### config.mk
export PLATFORM = asap7
export DESIGN_NAME = pll_lock_sequencer
export DESIGN_NICKNAME = d
export VERILOG_FILES = /design/src/rtl/pll_seq_pkg.sv /design/src/rtl/pll_lock_sequencer_sync_bit.sv /design/src/rtl/pll_lock_sequencer.sv
export SDC_FILE = /design/constraint.sdc
export NUM_CORES = 1
export LEC_CHECK = 0
export BUFFER_PORTS_ARGS = -buffer_cell BUFx4_ASAP7_75t_R
export CORE_UTILIZATION = 54
export CORNER = WC
export CTS_CLUSTER_SIZE = 30
export DETAILED_ROUTE_END_ITERATION = 16
export PLACE_DENSITY_LB_ADDON = 0.2
export SLEW_MARGIN = 20
export SYNTH_ARGS = -nofsm -noshare
export SYNTH_HDL_FRONTEND = slang
export SYNTH_SLANG_ARGS = --single-unit
### constraint.sdc
# times in ps, capacitances in fF
create_clock -name clock_in -period 487 [get_ports clock_in]
set_clock_uncertainty 10 [all_clocks]
set_input_delay 121.75 -clock clock_in [delete_from_list [all_inputs] [get_ports clock_in]]
set_output_delay 121.75 -clock clock_in [all_outputs]
set_load 2 [all_outputs]
### src/rtl/pll_seq_pkg.sv
// Shared types and helpers for the PLL lock sequencer.
package pll_seq_pkg;

  typedef enum logic [1:0] {
    PLL_RST   = 2'd0,
    WAIT_LOCK = 2'd1,
    SETTLE    = 2'd2,
    RUN       = 2'd3
  } pll_state_e;

  localparam int LOSS_W = 8;

  // One counter covers every state, so size it for the longest interval.
  // The extra bit leaves headroom so the terminal value never wraps.
  function automatic int cnt_width(input int a, input int b, input int c);
    int m;
    m = a;
    if (b > m) m = b;
    if (c > m) m = c;
    return $clog2(m) + 1;
  endfunction

endpackage

### src/rtl/pll_lock_sequencer_sync_bit.sv
// N-stage single-bit synchroniser with asynchronous active-low clear.
module sync_bit #(
  parameter int STAGES = 2
) (
  input  logic clk,
  input  logic clr_n,
  input  logic d,
  output logic q
);

  logic [STAGES-1:0] chain;

  // Shift the asynchronous input through the flop chain.
  always_ff @(posedge clk or negedge clr_n) begin
    if (!clr_n) chain <= '0;
    else        chain <= {chain[STAGES-2:0], d};
  end

  assign q = chain[STAGES-1];

endmodule

### src/rtl/pll_lock_sequencer.sv
// PLL lock sequencer: arms an external PLL, qualifies its LOCK output and
// releases the downstream reset once lock has been stable long enough.
// Optional macro PLL_LOSS_COUNT_EN adds loss_count / lock_lost outputs.
module pll_lock_sequencer
  import pll_seq_pkg::*;
#(
  parameter int PLL_RST_CYCLES = 16,
  parameter int LOCK_TIMEOUT   = 65536,
  parameter int SETTLE_CYCLES  = 1024,
  parameter int SYNC_STAGES    = 2,
  parameter int RETRY_W        = 4
) (
  input  logic               clock_in,
  input  logic               reset_n,
  input  logic               pll_lock,
  output logic               pll_resetb,
  output logic               rst_req_n,
  output logic               locked,
  output logic [RETRY_W-1:0] retries
`ifdef PLL_LOSS_COUNT_EN
  ,
  output logic [LOSS_W-1:0]  loss_count,
  output logic               lock_lost
`endif
);

  localparam int CW = cnt_width(PLL_RST_CYCLES, LOCK_TIMEOUT, SETTLE_CYCLES);
  localparam logic [CW-1:0] RST_LAST = CW'(PLL_RST_CYCLES - 1);
  localparam logic [CW-1:0] TO_LAST  = CW'(LOCK_TIMEOUT - 1);
  localparam logic [CW-1:0] SET_LAST = CW'(SETTLE_CYCLES - 1);

  pll_state_e    state;
  logic [CW-1:0] cnt;
  logic          lock_s;
  logic          sync_clr_n;

  // LOCK is meaningless while the PLL is held in reset, so the synchroniser
  // is kept cleared until pll_resetb rises; qualification then always starts
  // from a clean chain on WAIT_LOCK entry.
  assign sync_clr_n = reset_n & pll_resetb;

  sync_bit #(.STAGES(SYNC_STAGES)) u_lock_sync (
    .clk   (clock_in),
    .clr_n (sync_clr_n),
    .d     (pll_lock),
    .q     (lock_s)
  );

  // Sequencer FSM; outputs only change on transitions so they are set there.
  always_ff @(posedge clock_in or negedge reset_n) begin
    if (!reset_n) begin
      state      <= PLL_RST;
      cnt        <= '0;
      pll_resetb <= 1'b0;
      rst_req_n  <= 1'b0;
      locked     <= 1'b0;
      retries    <= '0;
`ifdef PLL_LOSS_COUNT_EN
      loss_count <= '0;
      lock_lost  <= 1'b0;
`endif
    end else begin
      case (state)
        PLL_RST: begin
          if (cnt == RST_LAST) begin
            state      <= WAIT_LOCK;
            cnt        <= '0;
            pll_resetb <= 1'b1;
          end else begin
            cnt <= cnt + 1'b1;
          end
        end
        WAIT_LOCK: begin
          // Lock takes priority over a coincident timeout.
          if (lock_s) begin
            state <= SETTLE;
            cnt   <= '0;
          end else if (cnt == TO_LAST) begin
            state      <= PLL_RST;
            cnt        <= '0;
            pll_resetb <= 1'b0;
            if (retries != '1) retries <= retries + 1'b1;
          end else begin
            cnt <= cnt + 1'b1;
          end
        end
        SETTLE: begin
          // Any dropout forfeits all settle progress.
          if (!lock_s) begin
            state <= WAIT_LOCK;
            cnt   <= '0;
          end else if (cnt == SET_LAST) begin
            state     <= RUN;
            cnt       <= '0;
            rst_req_n <= 1'b1;
            locked    <= 1'b1;
          end else begin
            cnt <= cnt + 1'b1;
          end
        end
        RUN: begin
          // Lock loss drops the downstream reset but leaves the PLL running;
          // only a subsequent timeout re-arms it.
          if (!lock_s) begin
            state     <= WAIT_LOCK;
            cnt       <= '0;
            rst_req_n <= 1'b0;
            locked    <= 1'b0;
`ifdef PLL_LOSS_COUNT_EN
            if (loss_count != '1) loss_count <= loss_count + 1'b1;
            lock_lost <= 1'b1;
`endif
          end
        end
        default: begin
          state      <= PLL_RST;
          cnt        <= '0;
          pll_resetb <= 1'b0;
          rst_req_n  <= 1'b0;
          locked     <= 1'b0;
        end
      endcase
    end
  end

endmodule

# --- Word level (Yosys, flattened, before mapping) ---
# Index checks and enable logic that the tools add are counted.
classes:
  n_lt_le_gt_ge: 0
  multipliers: 0
  eq_ne: 15
  n_div: 0
  shifts: 0
  reduce_logical: 7
  addsub: 2
  mux: 22
  bitwise_logic: 2
ops:
  columns: ["op", "n"]
  rows:
  - ["17-bit 2-to-1 mux", 6]
  - ["17-bit one-hot mux with 4 select lines", 1]
  - ["17-bit by 1-bit adder with 17-bit output (second input constant)", 1]
  - ["17-bit by 10-bit equality test with 1-bit output (second input constant)", 1]
  - ["17-bit by 16-bit equality test with 1-bit output (second input constant)", 1]
  - ["17-bit by 4-bit equality test with 1-bit output (second input constant)", 1]
  - ["4-bit AND reduction", 4]
  - ["2-bit 2-to-1 mux", 6]
  - ["2-bit inequality test (second input constant)", 5]
  - ["2-bit one-hot mux with 4 select lines", 1]
  - ["1-bit 2-to-1 mux", 6]
  - ["4-bit by 1-bit adder with 4-bit output (second input constant)", 1]
  - ["2-bit equality test (second input constant)", 2]
  - ["4-bit inequality test (second input constant)", 1]
  - ["1-bit one-hot mux with 2 select lines", 2]
  - ["2-bit nonzero test", 2]
  - ["3-bit by 2-bit inequality test with 1-bit output (second input constant)", 1]
  - ["3-bit inequality test (second input constant)", 1]
  - ["2-bit by 1-bit equality test with 1-bit output (second input constant)", 1]
  - ["2-bit zero test", 1]
  - ["2-bit by 1-bit inequality test with 1-bit output (second input constant)", 1]
  - ["1-bit AND", 1]
  - ["1-bit inverter", 1]
word_totals:
  rom_bits: 0
  regBits: 27
  latch_bits: 0
  mem_count: 0
  input_bits: 3
  ram_bits: 0

# --- Longest topological paths before layout ---
# Gate-level depths: netlist of the first run.
logic_depth:
  ltp_word: 4
  depth_mapped: 7
  depth_no_buf: 5

# --- Cells and area by module ---
# Synthesis of the first run repeated with hierarchy kept, for this count alone.
hier_totals:
  hier_cells: 162
  area_unflattened_um2: 22.424
modules_own_cells:
  columns: ["mod", "seq_area_each_um2", "cells_each", "area_each_um2", "n_inst"]
  rows:
  - ["pll_lock_sequencer", 9.477, 157, 21.476, 1]
  - ["sync_bit", 0.758, 5, 0.948, 1]

# --- Worst setup path after synthesis of the first run ---
# OpenSTA, ideal clock, no wires.
synth_path:
  path_type: "flip-flop to flip-flop"
  start: "register cnt[0]"
  end: "register cnt[13]"
  path_stages_with_launch: 7
  arrival_time_ps: 517.6
  setup_time_ps: 10.6
  slack_ps: -51.1
  period_less_slack_ps: 538.1
  path_cell_list: "DFFASRHQNx1 OR4x2 OR5x1 OA211x2 OR4x2 OA211x2 BUFx6f"
synth_via:
  elab_chain_cells: 4
  word_cells_on_any_way: 10
  classes_between: "add/sub: 1; eq/ne: 3; mux: 6"
synth_lines:
  columns: ["item", "line", "source"]
  rows:
  - ["start, declared", "pll_lock_sequencer.sv:33", "logic [CW-1:0] cnt;"]
  - ["start signal, assigned", "pll_lock_sequencer.sv:70", "cnt <= cnt + 1'b1;"]
  - ["start signal, assigned", "pll_lock_sequencer.sv:84", "cnt <= cnt + 1'b1;"]
  - ["start signal, assigned", "pll_lock_sequencer.sv:98", "cnt <= cnt + 1'b1;"]
  - ["17-bit by 1-bit adder with 17-bit output, or another cell as far along", "pll_lock_sequencer.sv:70, pll_lock_sequencer.sv:84, pll_lock_sequencer.sv:98", null]
  - ["17-bit 2-to-1 mux, on equally long branches", "pll_lock_sequencer.sv:92, pll_lock_sequencer.sv:78", null]
  - ["17-bit 2-to-1 mux, on equally long branches", "pll_lock_sequencer.sv:89, pll_lock_sequencer.sv:75", null]
  - ["17-bit one-hot mux with 4 select lines *", "pll_lock_sequencer.sv:63", "case (state)"]
# Mark *: on every way between the ends. The rest lies on a longest branch, timed or not.
# A chain may end at the register's enable or synchronous reset.

# --- Worst setup path after layout of the first run ---
layout_path:
  start: "register cnt[3]"
  end: "register cnt[11]"
# Same word-level chain as after synthesis.

==> out/qor.yml, run 1 <==
netlist_area_um2: 21.7
drtPass1Iterations: 3
ys_top_cells_by_area: "DFFASRHQNx1, NAND2x1, OR3x1, AND3x1, AND2x2"
crit_path_start: "cnt[3]$_DFFE_PN0P_"
h-tree-depth: 1
r2r_start: "cnt[3]$_DFFE_PN0P_"
r2r_cells: 6
arrival_ps: 551
drt_iter0_drc: 27
yosysTopAreaCellShare_pct: 47.3
cts_buffer_depth: 2
status: "completed"
p_total_uw: 104
gp_congestion: 0.524
r2r-end: "cnt[11]$_DFFE_PN0P_"
io-pin-count: 10
tightest_slew_ps: 93.3
synth-simple-area-share_pct: 34.3
synth_cell_types: 27
syn2layout_area_growth_pct: 24.7
period_share_pct: 99.3
r2r_slack_ps: 3
ys_async_sr_fraction_pct: 100
clk_latency_ps: 75
grt_pass1_vias: 1481
wirelength_um: 371
synth_warnings: 1
dp_hpwl_um: 296
nets: 212
power_density_mw_per_mm2: 3850
wl_m2_um: 133
cap_viol_max_count: 0
coreArea_um2: 38.9
drc: 0
setup_violations: 0
ys_seq_area_share_pct: 47.3
syn_area_per_cell_um2: 0.148
rsz0062_at_grt: "yes"
fin_util_pct: 69.4
dieArea_um2: 69.4
hold_path_class: "input port to flop"
n_antenna_cell: 0
max_freq_mhz: 2070
worstPathRequired_ps: 554
cts_made_buffers: 3
synth_top_cell_by_area: "DFFASRHQNx1"
vias_per_cell: 6.17
avgRoutedWirePerCell_um: 1.46
wl_m4_um: 22
wl_m3_um: 208
postCtsResizedCells: 0
rows: 23
ant_nets: 0
cts_sinks: 27
post-cts-setup-buffers: 0
port-buffer-count: 9
syn_inst: 146
cp-start-kind: "flop"
cts_root_buffer: "BUFx2"
synth_comb_area_leader: "simple AND/OR/NAND/NOR gates"
hold_buffers: 0
synth_compound_area_share_pct: 8.22
path_class: "flop to flop"
drv_slew: 0
ys_seq_elements: 27
vdd_drop_max_uv: 1750
hold_viol_final: 0
max_slew_margin_pct: 70.9
fp.dieW_um: 8.33
grt_max_degree: 27
crit_end: "cnt[11]$_DFFE_PN0P_"
grt_usage_pct: 7.00
synthFlopType: "DFFASRHQNx1"
period_needed_ps: 484
critPathCaptureType: "flop"
vias: 1568
die_h_um: 8.33
synth_xor_area_share_pct: 4.44
grt_pass1_wl_um: 626
leakagePower_uw: 0.301
drive_gt1_share_pct: 38.0
nFillCells: 211
grt-ovfl-total: 0
start_util_pct: 55.7
clk_pin_slew_worst_paths_ps: 66
cts_tree: "done"
crit_fanout: 6
synthAdderAreaFrac_pct: 0
==> cells by family after synthesis <==
| group | count (synthesis) |
|---|---|
| flops | 27 |
| compound gates | 16 |
| buf+inv | 20 |
| other cells | 1 |
| simple gates | 76 |
| xor+xnor | 6 |
==> per-stage QoR <==
stage | setup TNS, ps | cell area, µm² | hold slack [ps] | cells | setup slack, ps
floorplan | -336 | 22.8 | 57.2 | 172 | -41.1
global placement | 0 | 26.5 | 59.7 | 247 | 14.8
detailed placement | 0 | 26.5 | 61.0 | 247 | 7.26
CTS | 0 | 26.8 | 34.3 | 251 | 4.45
global route | -5.32 | 27.0 | 29.7 | 254 | -2.48
finish | 0 | 27.0 | 36.0 | 254 | 3.32
==> worst min path at each step <==
stage,startpoint,to,cells past startpoint
floorplan,u_lock_sync.chain[0]$_DFF_PN0_,u_lock_sync.chain[1]$_DFF_PN0_,1
global placement,u_lock_sync.chain[0]$_DFF_PN0_,u_lock_sync.chain[1]$_DFF_PN0_,1
detailed placement,u_lock_sync.chain[0]$_DFF_PN0_,u_lock_sync.chain[1]$_DFF_PN0_,1
CTS,pll_lock,u_lock_sync.chain[0]$_DFF_PN0_,1
global route,pll_lock,u_lock_sync.chain[0]$_DFF_PN0_,1
finish,pll_lock,u_lock_sync.chain[0]$_DFF_PN0_,1
==> power breakdown <==
group	leakage [µW]	switching, µW	internal, µW
sequential	0.0534	2.71	39.0
clock	0.00377	14.4	6.54
combinational	0.244	21.3	19.8
total	0.301	38.4	65.4
==> layer usage <==
metal | up-vias | GRT usage, % | share of wire [%]
M7 | - | 0 | 0
M6 | 0 | 0 | 0
M5 | 0 | 1.78 | 1.9
M4 | 8 | 1.27 | 5.9
M3 | 70 | 16.7 | 56
M2 | 887 | 13.9 | 36
M1 | 603 | - | -
==> cell usage in the layout, fill, tap and decap left out <==
master	Yosys	routed
OR4x2	6	6
OR4x1	5	5
OR2x2	4	4
OA211x2	5	5
BUFx4	0	9
AND4x1	2	2
INVx1	14	14
BUFx2	3	31
NOR3x1	2	2
NAND3x1	2	2
DFFASRHQNx1	27	27
XOR2x2	4	4
NAND2x1	14	14
AO21x1	2	2
AND3x1	11	11
OR5x1	3	3
OR5x2	2	2
NOR2x1	3	3
AOI22x1	1	1
XNOR2x2	2	2
TIEHIx1	1	27
BUFx6f	1	2
AND2x2	9	9
OR3x1	12	12
OR2x4	1	1
OA21x2	4	4
OAI21x1	4	4
==> worst max-delay path: stages (launching register included) <==
cell and delay [ps]:
DFFASRHQNx1 107, OR4x2 85, OR5x1 77, OA211x2 52, OR4x2 86, BUFx6f 38, AND2x2 31
==> synthesized netlist by cell type (2+ instances only) <==
master,number
AND2x2,9
AND3x1,11
AND4x1,2
AO21x1,2
BUFx2,3
BUFx5,2
DFFASRHQNx1,27
INVx1,14
NAND2x1,14
NAND3x1,2
NOR2x1,3
NOR3x1,2
OA211x2,5
OA21x2,4
OAI21x1,4
OR2x2,4
OR3x1,12
OR4x1,5
OR4x2,6
OR5x1,3
OR5x2,2
XNOR2x2,2
XOR2x2,4
==> flip-flops by register name, indices dropped and copies added (netlist names) <==
register,cells
cnt,17
locked,1
pll_resetb,1
retries,4
state,2
u_lock_sync.chain,2
==> area by class of cell <==
type                       instances  area [µm²]  share of cell area, %
inverter                          14       0.612                   2.27
tap                               46        1.34                   4.97
multi-input combinational         98        10.2                   37.6
timing repair buffer              38        3.18                   11.8
tie                               27        1.18                   4.37
sequential                        27        10.2                   37.9
clock buffer                       4       0.292                   1.08
No activity file was read; power rests on OpenSTA's default activity.
==> run 2, diff against run 1 <==
--- a/config.mk
+++ b/config.mk
@@ -6,7 +6,7 @@
 export NUM_CORES = 1
 export LEC_CHECK = 0
 export BUFFER_PORTS_ARGS = -buffer_cell BUFx4_ASAP7_75t_R
-export CORE_UTILIZATION = 54
+export CORE_UTILIZATION = 60
 export CORNER = WC
 export CTS_CLUSTER_SIZE = 30
 export DETAILED_ROUTE_END_ITERATION = 16
==> constraint.sdc (replaced) <==
# times in ps, capacitances in fF
create_clock -name clock_in -period 490 [get_ports clock_in]
set_clock_uncertainty 10 [all_clocks]
set_input_delay 122.5 -clock clock_in [delete_from_list [all_inputs] [get_ports clock_in]]
set_output_delay 122.5 -clock clock_in [all_outputs]
set_load 2 [all_outputs]
==> run 2 against run 1 <==
- wire length up 2.7%
- first-iteration DRC count down 37%
- clock-buffer cell count is the same
- via count is 1.2% higher
- final area decreased by 0.97%
- sequential share of layout area is 0.37 points higher
- critical path depth unchanged
- critical path type unchanged
- highest routed layer unchanged
==> out/qor.yml, run 2 (synthesized netlist as in run 1, its figures left out) <==
io-pin-count: 10  # unchanged
worstPathRequired_ps: 554  # about the same
r2r_slack_ps: 6  # was 3 ps
p_total_uw: 103  # was 104 µW
period_share_pct: 98.9  # was 99.3%
port-buffer-count: 9  # unchanged
grt_max_degree: 27  # unchanged
hold_buffers: 0  # unchanged
drv_slew: 0  # unchanged
r2r_cells: 6  # unchanged
cap_viol_max_count: 0  # unchanged
period_needed_ps: 484  # about the same
cts_sinks: 27  # unchanged
clk_latency_ps: 73  # was 75 ps
nets: 211  # was 212
layout_commonest_cell: "BUFx2"  # unchanged
cts_made_buffers: 3  # unchanged
multiInputGateArea_um2: 10.2  # unchanged
setup_violations: 0  # unchanged
gp_congestion: 0.490  # was 0.524
whs_ps: 37.9  # was 36.0 ps
status: "completed"  # unchanged
drt_iter0_drc: 17  # was 27
path_class: "flop to flop"  # unchanged
cts_root_buffer: "BUFx2"  # unchanged
seq_area_um2: 10.2  # unchanged
h-tree-depth: 1  # unchanged
r2r_start: "cnt[2]$_DFFE_PN0P_"  # was cnt[3]$_DFFE_PN0P_
drtPass1Iterations: 2  # was 3
wirelength_um: 381  # was 371 µm
syn2layout_area_growth_pct: 23.5  # was 24.7%
max_slew_margin_pct: 70.0  # was 70.9%
drive_gt1_share_pct: 37.7  # was 38.0%
nFillCells: 165  # was 211
crit_fanout: 5  # was 6
min_to: "u_lock_sync.chain[0]$_DFF_PN0_"  # unchanged
vias: 1587  # was 1568
leakagePower_uw: 0.298  # was 0.301 µW
clk_pin_slew_worst_paths_ps: 65  # was 66 ps
drc: 0  # unchanged
power_density_mw_per_mm2: 3840  # was 3850 mW/mm²
final_cell_mix: "BUFx2, DFFASRHQNx1, TIEHIx1, INVx1, NAND2x1"  # unchanged
tightest_slew_ps: 96.1  # was 93.3 ps
avgRoutedWirePerCell_um: 1.53  # was 1.46 µm
dp_hpwl_um: 303  # was 296 µm
cp-start-kind: "flop"  # unchanged
dieArea_um2: 64.1  # was 69.4 µm²
cts_buffer_depth: 2  # unchanged
n_antenna_cell: 0  # unchanged
ant_nets: 0  # unchanged
grt_pass1_wl_um: 641  # was 626 µm
coreArea_um2: 33.7  # was 38.9 µm²
whs_path_depth: 1  # unchanged
r2r-end: "cnt[11]$_DFFE_PN0P_"  # unchanged
arrival_ps: 549  # was 551 ps
rows: 21  # was 23
fp.dieW_um: 8.01  # was 8.33 µm
regMostFlops: "cnt"  # unchanged
critPathCaptureType: "flop"  # unchanged
start_util_pct: 64.3  # was 55.7%
hold_viol_final: 0  # unchanged
grt_usage_pct: 7.41  # was 7.00%
vias_per_cell: 6.37  # was 6.17
max_freq_mhz: 2060  # was 2070 MHz
grt-ovfl-total: 0  # unchanged
vdd_drop_max_uv: 1490  # was 1750 µV
holdCritStartpoint: "pll_lock"  # unchanged
grt_pass1_vias: 1467  # was 1481
reg_top3: "cnt (17), retries (4)"  # unchanged
die_h_um: 8.01  # was 8.33 µm
hold_path_class: "input port to flop"  # unchanged
largest_reg_flops: 17  # unchanged
cts_tree: "done"  # unchanged
==> run 2: cell count changes in the layout (fill, tap and decap cells not counted), sizes merged <==
cell and delta:
BUF -1
==> run 2: how the worst max path moves through the flow <==
stage	cells after the start	slack [ps]	to	startpoint
after floorplan	6	-38	cnt[13]$_DFFE_PN0P_	cnt[0]$_DFFE_PN0P_
after global placement	6	21	cnt[10]$_DFFE_PN0P_	cnt[3]$_DFFE_PN0P_
after detailed placement	6	11	cnt[10]$_DFFE_PN0P_	cnt[3]$_DFFE_PN0P_
after CTS	6	10	cnt[11]$_DFFE_PN0P_	cnt[3]$_DFFE_PN0P_
after global routing	6	-2	cnt[11]$_DFFE_PN0P_	cnt[2]$_DFFE_PN0P_
final	6	6	cnt[11]$_DFFE_PN0P_	cnt[2]$_DFFE_PN0P_
==> run 2: cell type report <==
cell class                      instances  area share [%]
Timing Repair Buffer                   37            11.3
Multi-Input combinational cell         98            38.0
Inverter                               14            2.29
Tap cell                               42            4.58
Sequential cell                        27            38.3
Clock buffer                            4            1.09
Tie cell                               27            4.42
==> run 2: worst max-delay path, stage by stage, from the launching register on <==
cell and delay (ps):
DFFASRHQNx1 107, OR4x2 83, OR5x1 78, OA211x2 53
OR4x2 81, BUFx2 42, AND2x2 32
==> run 2: metal layers <==
metal / up-vias / track usage (%) / wire [µm]
M4: 11 / 1.32 / 32
M6: 0 / 0 / 0
M2: 876 / 16.5 / 134
M7: - / 0 / 0
M5: 0 / 1.45 / 6
M1: 601 / - / -
M3: 99 / 16.6 / 208
==> run 2: through the flow <==
step                      worst slack [ps]  TNS (ps)  area, µm²  utilization [%]  cells
after floorplan                      -38.1      -303       22.8                -    172
after global placement                20.6         0       26.3             78.1    243
after detailed placement              10.9         0       26.3             78.1    243
after CTS                             9.98         0       26.6             79.0    247
after global routing                 -2.31     -3.44       26.7             79.4    249
final                                 5.61         0       26.7             79.4    249
==> run 2: timing repair <==
item / in CTS / in global routing
setup buffers: 0 / 2
gates resized for setup: 0 / 0
setup endpoints to repair: 0 / 1
==> run 2: report_power, final <==
part | total (µW) | internal [µW] | switching (µW) | leakage (µW)
logic | 40.6 | 18.9 | 21.4 | 0.241
clock network | 20.5 | 6.50 | 14.0 | 0.00377
registers | 41.5 | 38.8 | 2.70 | 0.0534
total | 103 | 64.2 | 38.1 | 0.298
